File: src/rtl/bank_command_issuer.sv
// Single-bank DRAM command issuer: open-page row management with tRCD/tRP/tRAS
// timing and periodic refresh, driving a registered cs/ras/cas/we command bus.
module bank_command_issuer #(
  parameter int unsigned COL_BITS = 10,
  parameter int unsigned T_RCD    = 3,
  parameter int unsigned T_RP     = 3,
  parameter int unsigned T_RAS    = 8,
  parameter int unsigned T_REFI   = 200,
  parameter int unsigned T_RFC    = 20
) (
  input  logic        clk,
  input  logic        reset,
  input  logic        req_valid,
  output logic        req_ready,
  input  logic [31:0] req_addr,
  input  logic [31:0] req_data,
  input  logic        req_write,
  input  logic [31:0] req_id,
  output logic        cmd_fire,
  output logic        cs,
  output logic        ras,
  output logic        cas,
  output logic        we,
  output logic [31:0] cmd_addr,
  output logic [31:0] cmd_data,
  output logic [31:0] cmd_id,
  output logic [63:0] global_cycle
);

  localparam int unsigned ROW_BITS = 32 - COL_BITS;
  localparam int unsigned WAIT_MAX = (T_RCD > T_RP) ? ((T_RCD > T_RFC) ? T_RCD : T_RFC)
                                                    : ((T_RP > T_RFC) ? T_RP : T_RFC);
  localparam int unsigned WAIT_W   = $clog2(WAIT_MAX + 1);
  localparam int unsigned RAS_W    = $clog2(T_RAS + 1);
  localparam int unsigned REFI_W   = $clog2(T_REFI + 1);
  // Wait states are entered one cycle after the command, so they hold T-1 cycles.
  localparam int unsigned RCD_LOAD = (T_RCD > 1) ? T_RCD - 2 : 0;
  localparam int unsigned RP_LOAD  = (T_RP > 1) ? T_RP - 2 : 0;
  localparam int unsigned RFC_LOAD = (T_RFC > 1) ? T_RFC - 2 : 0;

  localparam logic [3:0] CMD_NOP = 4'b1111;
  localparam logic [3:0] CMD_ACT = 4'b0011;
  localparam logic [3:0] CMD_RD  = 4'b0101;
  localparam logic [3:0] CMD_WR  = 4'b0100;
  localparam logic [3:0] CMD_PRE = 4'b0010;
  localparam logic [3:0] CMD_REF = 4'b0001;

  typedef enum logic [2:0] {
    S_IDLE, S_PRE, S_PRE_WAIT, S_ACT, S_ACT_WAIT, S_RW, S_REF, S_REF_WAIT
  } state_t;

  state_t              state, state_d;
  logic [WAIT_W-1:0]   wait_cnt, wait_d;
  logic                pre_ref, pre_ref_d;
  logic                accept_c, ref_done_c, pre_fire_c;
  logic [RAS_W-1:0]    tras, tras_d;
  logic [REFI_W-1:0]   refi;
  logic                ref_pending;
  logic                row_open;
  logic [ROW_BITS-1:0] open_row;
  logic [31:0]         lat_addr, lat_data, lat_id;
  logic                lat_write;
  logic [31:0]         lat_addr_d, lat_data_d, lat_id_d;
  logic                lat_write_d;
  logic [3:0]          cmd_d;
  logic [31:0]         cmd_addr_d, cmd_data_d, cmd_id_d;

  assign req_ready   = reset && (state == S_IDLE) && !ref_pending;
  assign lat_addr_d  = accept_c ? req_addr  : lat_addr;
  assign lat_data_d  = accept_c ? req_data  : lat_data;
  assign lat_id_d    = accept_c ? req_id    : lat_id;
  assign lat_write_d = accept_c ? req_write : lat_write;

  // State register.
  always_ff @(posedge clk or negedge reset) begin
    if (!reset) begin
      state    <= S_IDLE;
      wait_cnt <= '0;
      pre_ref  <= 1'b0;
    end else begin
      state    <= state_d;
      wait_cnt <= wait_d;
      pre_ref  <= pre_ref_d;
    end
  end

  // Next-state logic: request/refresh arbitration and timing countdowns.
  always_comb begin
    state_d    = state;
    wait_d     = wait_cnt;
    pre_ref_d  = pre_ref;
    accept_c   = 1'b0;
    ref_done_c = 1'b0;
    pre_fire_c = (state == S_PRE) && (tras == '0);
    if (state == S_ACT)      tras_d = RAS_W'(T_RAS - 1);
    else if (tras != '0)     tras_d = tras - RAS_W'(1);
    else                     tras_d = tras;
    case (state)
      S_IDLE: begin
        if (ref_pending) begin
          if (row_open) begin
            state_d   = S_PRE;
            pre_ref_d = 1'b1;
          end else begin
            state_d = S_REF;
          end
        end else if (req_valid) begin
          accept_c  = 1'b1;
          pre_ref_d = 1'b0;
          if (!row_open)                               state_d = S_ACT;
          else if (req_addr[31:COL_BITS] == open_row)  state_d = S_RW;
          else                                         state_d = S_PRE;
        end
      end
      S_PRE: begin
        if (pre_fire_c) begin
          if (T_RP == 1) begin
            state_d = pre_ref ? S_REF : S_ACT;
          end else begin
            state_d = S_PRE_WAIT;
            wait_d  = WAIT_W'(RP_LOAD);
          end
        end
      end
      S_PRE_WAIT: begin
        if (wait_cnt == '0) state_d = pre_ref ? S_REF : S_ACT;
        else                wait_d  = wait_cnt - WAIT_W'(1);
      end
      S_ACT: begin
        if (T_RCD == 1) begin
          state_d = S_RW;
        end else begin
          state_d = S_ACT_WAIT;
          wait_d  = WAIT_W'(RCD_LOAD);
        end
      end
      S_ACT_WAIT: begin
        if (wait_cnt == '0) state_d = S_RW;
        else                wait_d  = wait_cnt - WAIT_W'(1);
      end
      S_RW: state_d = S_IDLE;
      S_REF: begin
        if (T_RFC == 1) begin
          state_d    = S_IDLE;
          ref_done_c = 1'b1;
        end else begin
          state_d = S_REF_WAIT;
          wait_d  = WAIT_W'(RFC_LOAD);
        end
      end
      S_REF_WAIT: begin
        if (wait_cnt == '0) begin
          state_d    = S_IDLE;
          ref_done_c = 1'b1;
        end else begin
          wait_d = wait_cnt - WAIT_W'(1);
        end
      end
      default: state_d = S_IDLE;
    endcase
  end

  // Output decode: the command the bus will carry in the state being entered.
  always_comb begin
    cmd_d      = CMD_NOP;
    cmd_addr_d = '0;
    cmd_data_d = '0;
    cmd_id_d   = '0;
    case (state_d)
      S_ACT: begin
        cmd_d      = CMD_ACT;
        cmd_addr_d = lat_addr_d;
        cmd_id_d   = lat_id_d;
      end
      S_RW: begin
        cmd_d      = lat_write_d ? CMD_WR : CMD_RD;
        cmd_addr_d = lat_addr_d;
        cmd_data_d = lat_write_d ? lat_data_d : 32'd0;
        cmd_id_d   = lat_id_d;
      end
      S_PRE: begin
        // Stalled PRE shows NOP until the row has been open for tRAS.
        if (tras_d == '0) begin
          cmd_d      = CMD_PRE;
          cmd_addr_d = {open_row, {COL_BITS{1'b0}}};
          cmd_id_d   = pre_ref_d ? 32'd0 : lat_id_d;
        end
      end
      S_REF: cmd_d = CMD_REF;
      default: ;
    endcase
  end

  // Datapath: request latch, row tracking, timing counters, refresh and command registers.
  always_ff @(posedge clk or negedge reset) begin
    if (!reset) begin
      global_cycle <= '0;
      lat_addr     <= '0;
      lat_data     <= '0;
      lat_id       <= '0;
      lat_write    <= 1'b0;
      row_open     <= 1'b0;
      open_row     <= '0;
      tras         <= '0;
      refi         <= REFI_W'(T_REFI);
      ref_pending  <= 1'b0;
      cmd_fire     <= 1'b0;
      {cs, ras, cas, we} <= CMD_NOP;
      cmd_addr     <= '0;
      cmd_data     <= '0;
      cmd_id       <= '0;
    end else begin
      global_cycle <= global_cycle + 64'd1;
      lat_addr     <= lat_addr_d;
      lat_data     <= lat_data_d;
      lat_id       <= lat_id_d;
      lat_write    <= lat_write_d;
      tras         <= tras_d;
      if (state == S_ACT) begin
        row_open <= 1'b1;
        open_row <= lat_addr[31:COL_BITS];
      end else if (pre_fire_c) begin
        row_open <= 1'b0;
      end
      if (state == S_REF)     refi <= REFI_W'(T_REFI);
      else if (refi != '0)    refi <= refi - REFI_W'(1);
      if (ref_done_c)         ref_pending <= 1'b0;
      else if (refi == '0)    ref_pending <= 1'b1;
      cmd_fire           <= (cmd_d != CMD_NOP);
      {cs, ras, cas, we} <= cmd_d;
      cmd_addr           <= cmd_addr_d;
      cmd_data           <= cmd_data_d;
      cmd_id             <= cmd_id_d;
    end
  end

endmodule

File: config.mk
export PLATFORM = asap7
export DESIGN_NAME = bank_command_issuer
export DESIGN_NICKNAME = d
export VERILOG_FILES = /design/src/rtl/bank_command_issuer.sv
export SDC_FILE = /design/constraint.sdc
export NUM_CORES = 1
export LEC_CHECK = 0
export ABC_AREA = 1
export ABC_CLOCK_PERIOD_IN_PS = 370
export BUFFER_PORTS_ARGS = -buffer_cell BUFx2_ASAP7_75t_R
export CAP_MARGIN = 0
export CORE_ASPECT_RATIO = 2
export CORE_MARGIN = 1
export CORE_UTILIZATION = 40
export CORNER = BC
export CTS_CLUSTER_SIZE = 40
export DETAILED_ROUTE_END_ITERATION = 16
export GPL_TIMING_DRIVEN = 1
export SLEW_MARGIN = 30
export SYNTH_ARGS = -nofsm -noshare
export SYNTH_HDL_FRONTEND = slang
export SYNTH_SLANG_ARGS = --single-unit
File: constraint.sdc
# times in ps, capacitances in fF
create_clock -name clk -period 370 [get_ports clk]
set_input_delay 18.5 -clock clk [delete_from_list [all_inputs] [get_ports clk]]
set_output_delay 18.5 -clock clk [all_outputs]
set_load 1 [all_outputs]
# Word level (Yosys, flattened, before mapping)
# Cells that the tools add are included.
# W data, S select, Z words.
[word_totals] register_bits=307 latchBits=0 mem_bits_rw=0 mem_bits_ro=0 n_memories=0
[op_classes] shift=0 n_addsub=4 n_bitwise=0 n_reduce_logical=18 div_mod_pow=0 n_lt_le_gt_ge=0 muxes=45 eq_ne=15 mul=0
[ops] operator="$mux W32" n=8
[ops] operator="$pmux W32 S2" n=2
[ops] operator="$add A64 B1 Y64 const B" n=1
[ops] operator="$mux W3" n=10
[ops] operator="$pmux W3 S8" n=1
[ops] operator="$eq A22 B22 Y1" n=1
[ops] operator="$pmux W5 S4" n=1
[ops] operator="$eq A3 B3 Y1 const B" n=6
[ops] operator="$mux W8" n=2
[ops] operator="$pmux W4 S4" n=1
[ops] operator="$mux W1" n=15
[ops] operator="$mux W4" n=3
[ops] operator="$mux W5" n=2
[ops] operator="$eq A3 B2 Y1 const B" n=3
[ops] operator="$logic_not A4 Y1" n=2
[ops] operator="$logic_not A8 Y1" n=1
[ops] operator="$reduce_bool A4 Y1" n=2
[ops] operator="$reduce_bool A8 Y1" n=1
[ops] operator="$sub A8 B1 Y8 const B" n=1
[ops] operator="$eq A3 B1 Y1 const B" n=2
[ops] operator="$reduce_bool A2 Y1" n=3
[ops] operator="$logic_not A5 Y1" n=1
[ops] operator="$sub A5 B1 Y5 const B" n=1
[ops] operator="$ne A2 B2 Y1 const B" n=2
[ops] operator="other kinds (8)" n=10

# Logic depth before layout (Yosys ltp)
# Gate-level depths: netlist of run 1.
[depth] word_depth=9 ltp_mapped=12 depth_no_buf=11

# Worst setup path after synthesis of run 1
# OpenSTA, ideal clock, no wires.
[synth_timing] kind="register -> register" startpoint="reg global_cycle[0]" endpoint="reg global_cycle[41]" slack_ps=124.6 arrival_time_ps=230.7 setup_ps=14.7 stages_incl_launch_ff=11 period_less_slack_ps=245.4 path_buffers=0 cell_sequence="DFFASRHQNx1 > NOR2x1 > NAND2x2 > NOR2x2 > NAND2x2 > NOR3x1 > NAND2x2 > INVx2 > NAND2x2 > NOR2x1 > XOR2x2"
[synth_between] elab_chain_cells=1
[synth_lines] item="start, declared" line_no="27" text="output logic [63:0] global_cycle"
[synth_lines] item="start signal, assigned" line_no="213" text="global_cycle <= global_cycle + 64'd1;"
[synth_lines] item="$add A64 B1 Y64" line_no="213"
# Every way passes these cells.
# A chain may end at the register's enable or synchronous reset.

# Worst setup path after layout of run 1
[layout_timing] startpoint="reg state[2]" endpoint="reg cmd_data[28]"
[layout_between] elab_chain_cells=6 elab_cells_between_ends=22
[layout_lines] item="start, declared" line_no="52" text="state_t state, state_d;"
[layout_lines] item="start signal, assigned" line_no="81" text="state <= state_d;"
[layout_lines] item="$eq A3 B1 Y1" line_no="94, 98"
[layout_lines] item="$logic_and A1 B1 Y1" line_no="94" text="pre_fire_c = (state == S_PRE) && (tras == '0);"
[layout_lines] item="$mux W3" line_no="116" text="if (pre_fire_c) begin"
[layout_lines] item="$pmux W3 S8" line_no="98" text="case (state)"
[layout_lines] item="$eq A3 B3 Y1" line_no="169" text="case (state_d)"
[layout_lines] item="$mux W32 (*)" line_no="169"
[layout_lines] item="net cmd_data_d[28]" line_no="66" text="logic [31:0] cmd_addr_d, cmd_data_d, cmd_id_d;"
[layout_lines] item="end signal, assigned" line_no="232" text="cmd_data <= cmd_data_d;"
[layout_lines] item="end, declared" line_no="25" text="output logic [31:0] cmd_data,"
# The timed path passes the listed nets; every way through them passes the cells marked *.

==> flow_summary_export.csv, run 1 <==
group,metric,value,unit
setup_path,cp_num_buf_inv,2,
setup_path,rr_worst_depth,11,
setup_path,worstPathArrival,354,ps
grt,grt_max_degree,79,
worst_hold_path,hold_depth,6,
logic_synthesis,ys_warn_count,1,
logic_synthesis,synthCells,1503,
logic_synthesis,synth_xor_area_frac,0.0519,
run,drv_cap,0,
route,routed_wirelength,4.98,mm
setup_path,path_max_fanout,33,
logic_synthesis,synthFlopType,"DFFASRHQNx1",
logic_synthesis,synth_comb_area_leader,"simple AND/OR/NAND/NOR gates",
final_layout,nNetsFinal,2499,
sta,relSlewSlack,0.528,
setup_path,path_depth,11,
setup_path,path_delay_family,"simple AND/OR/NAND/NOR gates",
setup_path,cp.required,428,ps
logic_synthesis,synth_compound_area_frac,0.125,
grt,first_global_vias,15643,
floorplanning,pin_count,266,
sta,rsz0062_at_grt,"false",
setup_path,critPathSlowestCell,"DFFASRHQNx1",
clocking,tritoncts,"built",
route,viasPerCell,5.93,
clocking,clk_pin_slew,15,ps
final_layout,final_common_cell,"BUFx2",
sta,fin_tns_setup,0,ps
logic_synthesis,synth-simple-area-share,0.214,
clocking,tritoncts.num_buffers,16,
grt,grt-ovfl-total,0,
final_layout,stdcell_area,291,um^2
logic_synthesis,ys_ff_latch,307,
logic_synthesis,synthAdderAreaFrac,0,
setup_path,critPathLaunchType,"flop",
place,post-place-ws,79.1,ps
logic_synthesis,netlist_area,222,um^2
logic_synthesis,ys_async_sr_fraction,1.00,
pwr,peakVddDrop,8660,uV
final_layout,finish.utilization,0.528,
worst_hold_path,hold_class,"input port to flop",
grt,grtUsageTotal,0.0918,
setup_path,crit_type,"flop to flop",
final_layout,area_delta_synth_final,31.1,%
sta,setup_slack,74.3,ps
floorplanning,die-width,18.7,um
final_layout,drive_above_1_share,0.368,
place,port_buffers,265,
clocking,cts_sinks,307,
logic_synthesis,synth.distinct_cells,35,
setup_path,endpoint_kind,"flop",
route,drt_iter0_drc,290,
floorplanning,initial_core_util,0.402,
status,status,"complete, no violations",
sta,worst_pin_slew,151,ps
logic_synthesis,synth_area_per_cell,0.148,um^2
pwr,p_leak,138,nW
final_layout,mostFrequentLayoutCells,"606 x BUFx2, 318 x INVx1, 307 x DFFASRHQNx1, 307 x TIEHIx1, 155 x NAND2x1",
floorplanning,rows,123,
floorplanning,die_h,35.3,um
route,firstDrtPassIters,3,
grt,grt_pass1_wl,7.95,mm
route,wire_per_inst,1.88,um
sta,finalCritPeriodShare,0.799,
setup_path,worstPathCellList,"INVx2 > NOR2x2 > NAND2x1 > NOR2x1 > AOI21x1 > NAND2x2 > OAI21x1 > INVx1 > NAND2x1 > NOR2x2 > AND2x2",
route,vias,15731,
floorplanning,core,552,um^2
pwr,power_density,19100,mW/mm^2
floorplanning,design.die.area,660,um^2
sta,finalHoldViolations,0,
sta,min_period,296,ps
route,drc,0,
sta,fmax,3380,MHz
setup_path,slowest_delay,58,ps
place,dp_hpwl,3.50,mm
clocking,clockBufferDepth,3,
clocking,postCtsSetupRepairBufs,0,
final_layout,n_antenna_cell,0,
sta,setup_viol,0,
clocking,root_buffer,"BUFx8",
place,gp_congestion,0.540,
sta,finClkSkew,9.01,ps
clocking,h-tree-depth,1,
route,antenna_left,0,
place,place_area,260,um^2
logic_synthesis,ys_seq_area_frac,0.524,
sta,slew_viol_final,0,
clocking,insertion_delay,68,ps
setup_path,rrSetupSlack,74,ps
==> cell families after synthesis <==
group,count (synthesis)
simple gates,476
buf+inv,381
flops,307
compound gates,266
xor+xnor,72
other cells,1
==> where the power goes <==
| group | switching, W | total [W] | internal [W] |
|---|---|---|---|
| logic | 0.00160 | 0.00285 | 0.00125 |
| registers | 0.000220 | 0.00183 | 0.00161 |
| clock network | 0.000432 | 0.000896 | 0.000464 |
| total | 0.00226 | 0.00558 | 0.00332 |
==> through the flow <==
stage	hold slack, ps	total power (W)	std cells
after detailed placement	28.9	0.00446	2287
after CTS	0.0119	0.00561	2650
after floorplan	-7.29	0.00408	1809
after global routing	0.319	0.00579	2654
final	2.43	0.00558	2654
after global placement	28.7	0.00443	2287
==> flip-flops by register name, indices dropped and copies added (netlist names), 3 cells and up <==
| register | flops |
|---|---|
| tras | 4 |
| cmd_id | 32 |
| lat_id | 32 |
| global_cycle | 64 |
| open_row | 22 |
| cmd_data | 32 |
| lat_data | 32 |
| lat_addr | 32 |
| refi | 8 |
| state | 3 |
| wait_cnt | 5 |
| cmd_addr | 32 |
==> path summary, 6_finish.rpt <==
path,endpoint,start
hold / removal,lat_addr[7],req_addr[7]
hold reg to reg,global_cycle[0],global_cycle[0]
setup / recovery,cmd_data[28],state[2]
max in group asynchronous,ras,reset
setup reg to reg,cmd_data[28],state[2]
min in group asynchronous,cmd_addr[5],reset
==> cell type report <==
type | count | area, um^2
Fill cell | 2911 | 261
Tie cell | 307 | 13.4
Clock inverter | 3 | 0.481
Inverter | 324 | 14.3
Timing Repair Buffer | 629 | 46.8
Multi-Input combinational cell | 814 | 86.9
Sequential cell | 307 | 116
Clock buffer | 24 | 6.11
Tap cell | 246 | 7.17
==> cells in the mapped netlist, types with 38 or more instances <==
cell,count,area [um^2]
INVx1,318,13.9
DFFASRHQNx1,307,116
NAND2x1,155,13.6
NOR2x1,98,8.57
AO21x1,84,7.35
OAI21x1,81,9.45
OA21x2,74,7.55
AND3x1,66,5.77
XOR2x2,59,9.46
AND2x2,57,4.99
NAND3x1,52,8.34
BUFx2,38,2.77
==> worst reg2reg max path, stage by stage, from the launching register on <==
cell and delay (ps):
DFFASRHQNx1 58, INVx2 17, NOR2x2 15, NAND2x1 17, NOR2x1 16, AOI21x1 16
NAND2x2 21, OAI21x1 20, INVx1 9, NAND2x1 18, NOR2x2 35, AND2x2 48
==> repair_timing <==
action                                 in CTS  in global routing
setup endpoints to repair                   0                  0
hold buffers                              336                  4
endpoints found under the hold margin     272                  8
==> layer usage <==
layer / vias up / global-route usage / routed length, um
M7: - / 0 / 0
M6: 0 / 0 / 0
M5: 0 / 0.0127 / 85
M4: 76 / 0.0218 / 457
M3: 776 / 0.209 / 2670
M2: 8812 / 0.200 / 1770
M1: 6067 / - / -
(Power assumes the default switching activity.)
==> run 2: changes to the inputs <==
ABC_AREA = 0   (was 1)
ABC_CLOCK_PERIOD_IN_PS = 255   (was 370)
clock period = 255 ps   (was 370 ps; I/O delays follow)
==> run 2 against run 1 <==
Flip-flop and latch count unchanged. The flow now finishes with violations (negative setup slack). Clock skew up 0.48 ps. Largest cell class unchanged. Core utilization up 5.0 points. Synthesized area down 12%.
==> flow_summary_export.csv, run 2 <==
group,metric,value,unit
pwr,p_sw_frac,0.331,
sta,finalHoldViolations,0,
place,post-place-ws,-0.423,ps
sta,setup_viol,1,
status,status,"finished, violations left",
logic_synthesis,synth.distinct_cells,37,
final_layout,n_antenna_cell,0,
setup_path,worstPathCellList,"OR5x1 > OR3x2 > OR3x2 > OR3x2 > OR3x1 > OR2x2 > AOI21x1",
floorplanning,design.die.area,585,um^2
logic_synthesis,synth_xor_area_frac,0.0404,
logic_synthesis,synth_comb_area_leader,"simple AND/OR/NAND/NOR gates",
setup_path,critPathCapture,"global_cycle[43]",
clocking,clk_pin_slew,16,ps
clocking,clockBufferDepth,3,
setup_path,critPathSlowestCell,"DFFASRHQNx1",
sta,relSlewSlack,0.696,
clocking,cts_sinks,307,
setup_path,slowest_delay,44,ps
setup_path,path_max_fanout,6,
route,firstDrtPassIters,3,
sta,fmax,3880,MHz
grt,first_global_vias,14469,
pwr,p_leak,147,nW
pwr,clkPwrFrac,0.182,
logic_synthesis,ys_top_cells_by_area,"DFFASRHQNx1 60%, OA21x2 7.2%, NAND2x1 6.3%, INVx1 4.8%, AND2x2 4.5%",
clocking,insertion_delay,69,ps
floorplanning,initial_core_util,0.404,
sta,slew_viol_final,0,
floorplanning,core,483,um^2
route,drc,0,
logic_synthesis,ys_warn_count,1,
pwr,p_sw,0.00234,W
clocking,root_buffer,"BUFx8",
floorplanning,pin_count,266,
final_layout,instances_no_fill,2503,
logic_synthesis,synth.most_common_cell,"DFFASRHQNx1",
setup_path,crit_start,"global_cycle[4]",
pwr,seqPwrFrac,0.363,
grt,grt-ovfl-total,0,
final_layout,largest_reg_flops,64,
clocking,tritoncts,"built",
sta,min_period,258,ps
final_layout,final_common_cell,"BUFx2",
clocking,h-tree-depth,1,
setup_path,path_delay_family,"simple AND/OR/NAND/NOR gates",
logic_synthesis,synth_area_per_cell,0.161,um^2
setup_path,rrSetupSlack,-3,ps
sta,fin_tns_setup,-2.56,ps
grt,grtUsageTotal,0.0959,
logic_synthesis,synthFlopType,"DFFASRHQNx1",
status,violations,"negative setup slack",
sta,worst_pin_slew,97.2,ps
logic_synthesis,synth_compound_area_frac,0.129,
place,port_buffers,265,
setup_path,critPathLaunchType,"flop",
place,dp_hpwl,3.35,mm
final_layout,area_delta_synth_final,43.1,%
setup_path,path_depth,7,
setup_path,cp_common_cell,"OR3x2",
logic_synthesis,ys_seq_area_frac,0.597,
place,gp_congestion,0.584,
floorplanning,rows,115,
pwr,power_density,25400,mW/mm^2
pwr,total_power,0.00708,W
logic_synthesis,synth-simple-area-share,0.168,
setup_path,crit_type,"flop to flop",
logic_synthesis,synthCells,1209,
route,routed_wirelength,4.72,mm
final_layout,nNetsFinal,2365,
setup_path,cp_num_buf_inv,0,
route,viasPerCell,5.94,
setup_path,cp.required,302,ps
setup_path,r2r-start,"global_cycle[4]",
pwr,p_comb_frac,0.455,
setup_path,worstPathArrival,305,ps
grt,grt_pass1_wl,7.36,mm
floorplanning,die-width,17.6,um
sta,finClkSkew,9.49,ps
logic_synthesis,synth_commonest_cells,"307 x DFFASRHQNx1, 212 x INVx1, 140 x NAND2x1",
clocking,tritoncts.num_buffers,16,
setup_path,endpoint_kind,"flop",
run,drv_cap,0,
route,drt_iter0_drc,244,
floorplanning,die_h,33.2,um
sta,finalCritPeriodShare,1.01,
final_layout,top_register,"global_cycle",
logic_synthesis,ys_async_sr_fraction,1.00,
logic_synthesis,netlist_area,195,um^2
place,placed_cells,2069,
final_layout,drive_above_1_share,0.494,
pwr,peakVddDrop,12600,uV
pwr,p_int,0.00474,W
route,wire_per_inst,1.89,um
logic_synthesis,synthAdderAreaFrac,0.000673,
logic_synthesis,synth_top_area_frac,0.597,
worst_hold_path,hold_class,"input port to flop",
grt,grt_max_degree,61,
route,vias,14856,
final_layout,mostFrequentLayoutCells,"657 x BUFx2, 307 x DFFASRHQNx1, 307 x TIEHIx1, 211 x INVx1",
setup_path,rr_worst_depth,7,
sta,rsz0062_at_grt,"true",
setup_path,r2r_end,"global_cycle[43]",
route,antenna_left,0,
logic_synthesis,ys_ff_latch,307,
logic_synthesis,synth_area_leader_cell,"DFFASRHQNx1",
sta,setup_slack,-2.56,ps
run 2: power by group through the flow:
stage	sequential [W]	clock, W	combinational, W
after global routing	0.00260	0.00135	0.00337
after detailed placement	0.00262	0	0.00266
final	0.00257	0.00129	0.00322
after floorplan	0.00259	0	0.00206
after global placement	0.00261	0	0.00264
after CTS	0.00258	0.00131	0.00312
run 2: worst min path at each step:
stage                             from      endpoint  cells after the start
after floorplan                  reset           cas                      0
after global placement           reset    lat_id[19]                      1
after detailed placement         reset    lat_id[19]                      1
after CTS                 req_addr[13]  lat_addr[13]                      5
after global routing      req_addr[13]  cmd_addr[13]                      5
final                     req_addr[13]  lat_addr[13]                      5
run 2: area by class of cell:
type	count	area (um^2)
Fill cell	2460	204
Sequential cell	307	116
Multi-Input combinational cell	643	66.4
Timing Repair Buffer	778	60.3
Tie cell	307	13.4
Inverter	212	9.29
Tap cell	230	6.71
Clock buffer	22	5.86
Clock inverter	4	0.656
run 2: tightest hold or removal path: stages:
cell,delay [ps]
BUFx2,10
BUFx2,14
BUFx2,13
OA21x2,16
BUFx2,12
run 2: logic make-up (layout without fill, tap and decap cells):
group,Yosys count,count (layout)
other,1,307
XOR/XNOR,49,49
AO/OA/AOI/OAI,234,234
adder cells (fa/ha/maj),1,1
flip-flops,307,307
buffers and inverters,258,1016
AND/OR/NAND/NOR,359,359
run 2: per-layer routing:
metal  track usage  wire [um]  vias to the layer above  share of wire
M7               0          0                        -              0
M6               0          0                        0              0
M5          0.0161         88                        0          0.019
M4          0.0227        465                       90          0.099
M3           0.221       2550                      831           0.54
M2           0.205       1620                     8303           0.34
M1               -          -                     5632              -
run 2: what timing repair did:
action | in CTS | in global routing
hold buffers | 391 | 0
setup buffers | 1 | 12
resized for setup | 4 | 15
endpoints found under the setup margin | 21 | 82
endpoints found under the hold margin | 296 | 0
pin swaps | 11 | 23
cloned | 1 | 1
run 2: stage by stage:
step	hold slack, ps	util	cell area, um^2
2_1_floorplan	-13.0	-	208
3_3_place_gp	14.8	0.500	241
3_5_place_dp	15.5	0.500	241
4_1_cts	0.0348	0.573	277
5_1_grt	1.77	0.578	279
6_report	2.60	0.578	279
==> run 3: changes to the inputs <==
CORE_UTILIZATION = 25   (was 40)
==> run 3 against run 2 <==
The flow now finishes without violations. Combinational power fell by 1%. Critical endpoint is now cmd_data[3]. Worst setup slack improved by 3.5 ps. Largest cell class unchanged. Clock power barely moved. Critical path depth rose by 2.
==> flow_summary_export.csv, run 3 (synthesis gave the netlist of run 2 again) <==
group,metric,value,unit
status,status,"complete, no violations",
floorplanning,die_h,41.5,um
place,place_area,242,um^2
final_layout,mostFrequentLayoutCells,"666 x BUFx2, 307 x DFFASRHQNx1, 307 x TIEHIx1, 211 x INVx1, 138 x OA21x2",
route,drt_iter0_drc,186,
clocking,tritoncts.num_buffers,16,
grt,grt_pass1_wl,7.71,mm
pwr,power_density,25200,mW/mm^2
setup_path,crit_type,"flop to flop",
floorplanning,design.die.area,902,um^2
clocking,root_buffer,"BUFx8",
final_layout,n_antenna_cell,0,
place,port_buffers,265,
place,dp_hpwl,3.53,mm
route,routed_wirelength,4.93,mm
clocking,clockBufferDepth,3,
pwr,p_comb_frac,0.451,
route,antenna_left,0,
clocking,tritoncts,"built",
sta,finClkSkew,7.26,ps
setup_path,endpoint_kind,"flop",
final_layout,area_delta_synth_final,43.5,%
run,drv_cap,0,
pwr,peakVddDrop,6990,uV
setup_path,critPathLaunchType,"flop",
pwr,p_leak,145,nW
sta,min_period,254,ps
floorplanning,initial_core_util,0.253,
clocking,insertion_delay,68,ps
setup_path,rr_worst_depth,9,
setup_path,cp.required,306,ps
final_layout,top_register,"global_cycle",
route,firstDrtPassIters,4,
final_layout,stdcell_area,280,um^2
sta,relSlewSlack,0.599,
final_layout,drive_above_1_share,0.493,
floorplanning,die-width,21.7,um
final_layout,final_common_cell,"BUFx2",
clocking,cts_sinks,307,
clocking,clk_pin_slew,17,ps
sta,setup_viol,0,
grt,first_global_vias,14335,
place,gp_congestion,0.552,
pwr,p_int,0.00469,W
final_layout,finish.utilization,0.363,
pwr,p_sw,0.00236,W
sta,finalHoldViolations,0,
grt,grt_max_degree,65,
floorplanning,core,772,um^2
final_layout,largest_reg_flops,64,
sta,finalCritPeriodShare,0.996,
pwr,clkPwrFrac,0.185,
pwr,seqPwrFrac,0.364,
floorplanning,pin_count,266,
sta,fmax,3940,MHz
worst_hold_path,hold_class,"input port to async pin",
route,viasPerCell,5.74,
setup_path,worstPathArrival,305,ps
setup_path,r2r-start,"state[1]",
route,wire_per_inst,1.93,um
setup_path,rrSetupSlack,0.9,ps
clocking,h-tree-depth,1,
setup_path,path_max_fanout,40,
route,vias,14676,
route,drc,0,
setup_path,r2r_end,"cmd_data[3]",
floorplanning,rows,145,
grt,grt-ovfl-total,0,
sta,rsz0062_at_grt,"true",
sta,worst_pin_slew,128,ps
grt,grtUsageTotal,0.0658,
final_layout,nNetsFinal,2360,
sta,slew_viol_final,0,
pwr,p_sw_frac,0.335,
final_layout,fillers,3408,
sta,holdWs,3.37,ps
run 3: changes by cell type in the layout (fill, tap and decap cells not counted), moves of 2 or more:
cell,previous run,this run
BUFx2,657,666
BUFx3,99,90
BUFx6f,20,14
AND2x2,96,100
AND2x4,5,1
INVx5,1,4
NAND2x1,138,136
NAND2x2,3,5
run 3: final cells by class:
cell class                 count  area, um^2  area share
clock buffer                  21        5.73      0.0205
tap                          290        8.46      0.0302
sequential                   307         116       0.416
timing repair buffer         773        59.4       0.212
tie                          307        13.4      0.0480
multi-input combinational    643        66.3       0.237
inverter                     212        9.29      0.0332
clock inverter                 6       0.831     0.00297
run 3: worst max path at each step:
| stage | startpoint | end | slack (ps) | cells after the start |
|---|---|---|---|---|
| global placement | open_row[5] | cmd_id[14] | 2 | 8 |
| floorplan | global_cycle[1] | global_cycle[22] | -6 | 8 |
| finish | state[1] | cmd_data[3] | 0.9 | 9 |
| detailed placement | open_row[5] | cmd_id[14] | 2 | 8 |
| global route | state[1] | cmd_id[29] | -4 | 9 |
| CTS | open_row[5] | cmd_id[28] | 0.4 | 8 |
run 3: critical path, stage by stage, from the launching register on:
cell,delay (ps)
DFFASRHQNx1,53
AND3x1,24
BUFx3,20
NAND2x2,12
BUFx6f,18
BUFx12f,18
NAND2x1,18
OA21x2,18
BUFx2,14
AND2x2,14
run 3: layer usage:
metal	vias to the layer above	GRT usage	wire, um
M7	-	0	0
M6	0	0	0
M5	0	0.0150	133
M4	98	0.0175	419
M3	749	0.151	2680
M2	8205	0.133	1700
M1	5624	-	-
run 3: repair_timing:
action / 4_1_cts / 5_1_grt
endpoints found under the hold margin: 339 / 1
cloned: 1 / 0
endpoints found under the setup margin: 21 / 90
setup buffers: 0 / 9
pin swaps: 0 / 13
hold buffers: 400 / 1
gates resized for setup: 4 / 8
run 3: power groups by stage:
stage / Combinational [W] / Sequential (W) / Clock, W
floorplan: 0.00206 / 0.00259 / 0
global placement: 0.00263 / 0.00260 / 0
detailed placement: 0.00265 / 0.00261 / 0
CTS: 0.00312 / 0.00257 / 0.00133
global route: 0.00333 / 0.00259 / 0.00138
finish: 0.00318 / 0.00257 / 0.00130
run 3: through the flow:
step                      total power [W]  std cells  setup WS [ps]  TNS [ps]
after floorplan                   0.00464       1515          -6.27     -15.1
after global placement            0.00523       2119           2.33         0
after detailed placement          0.00526       2119           2.09         0
after CTS                         0.00702       2547          0.383         0
after global routing              0.00730       2559          -4.20     -73.8
final                             0.00705       2559          0.910         0
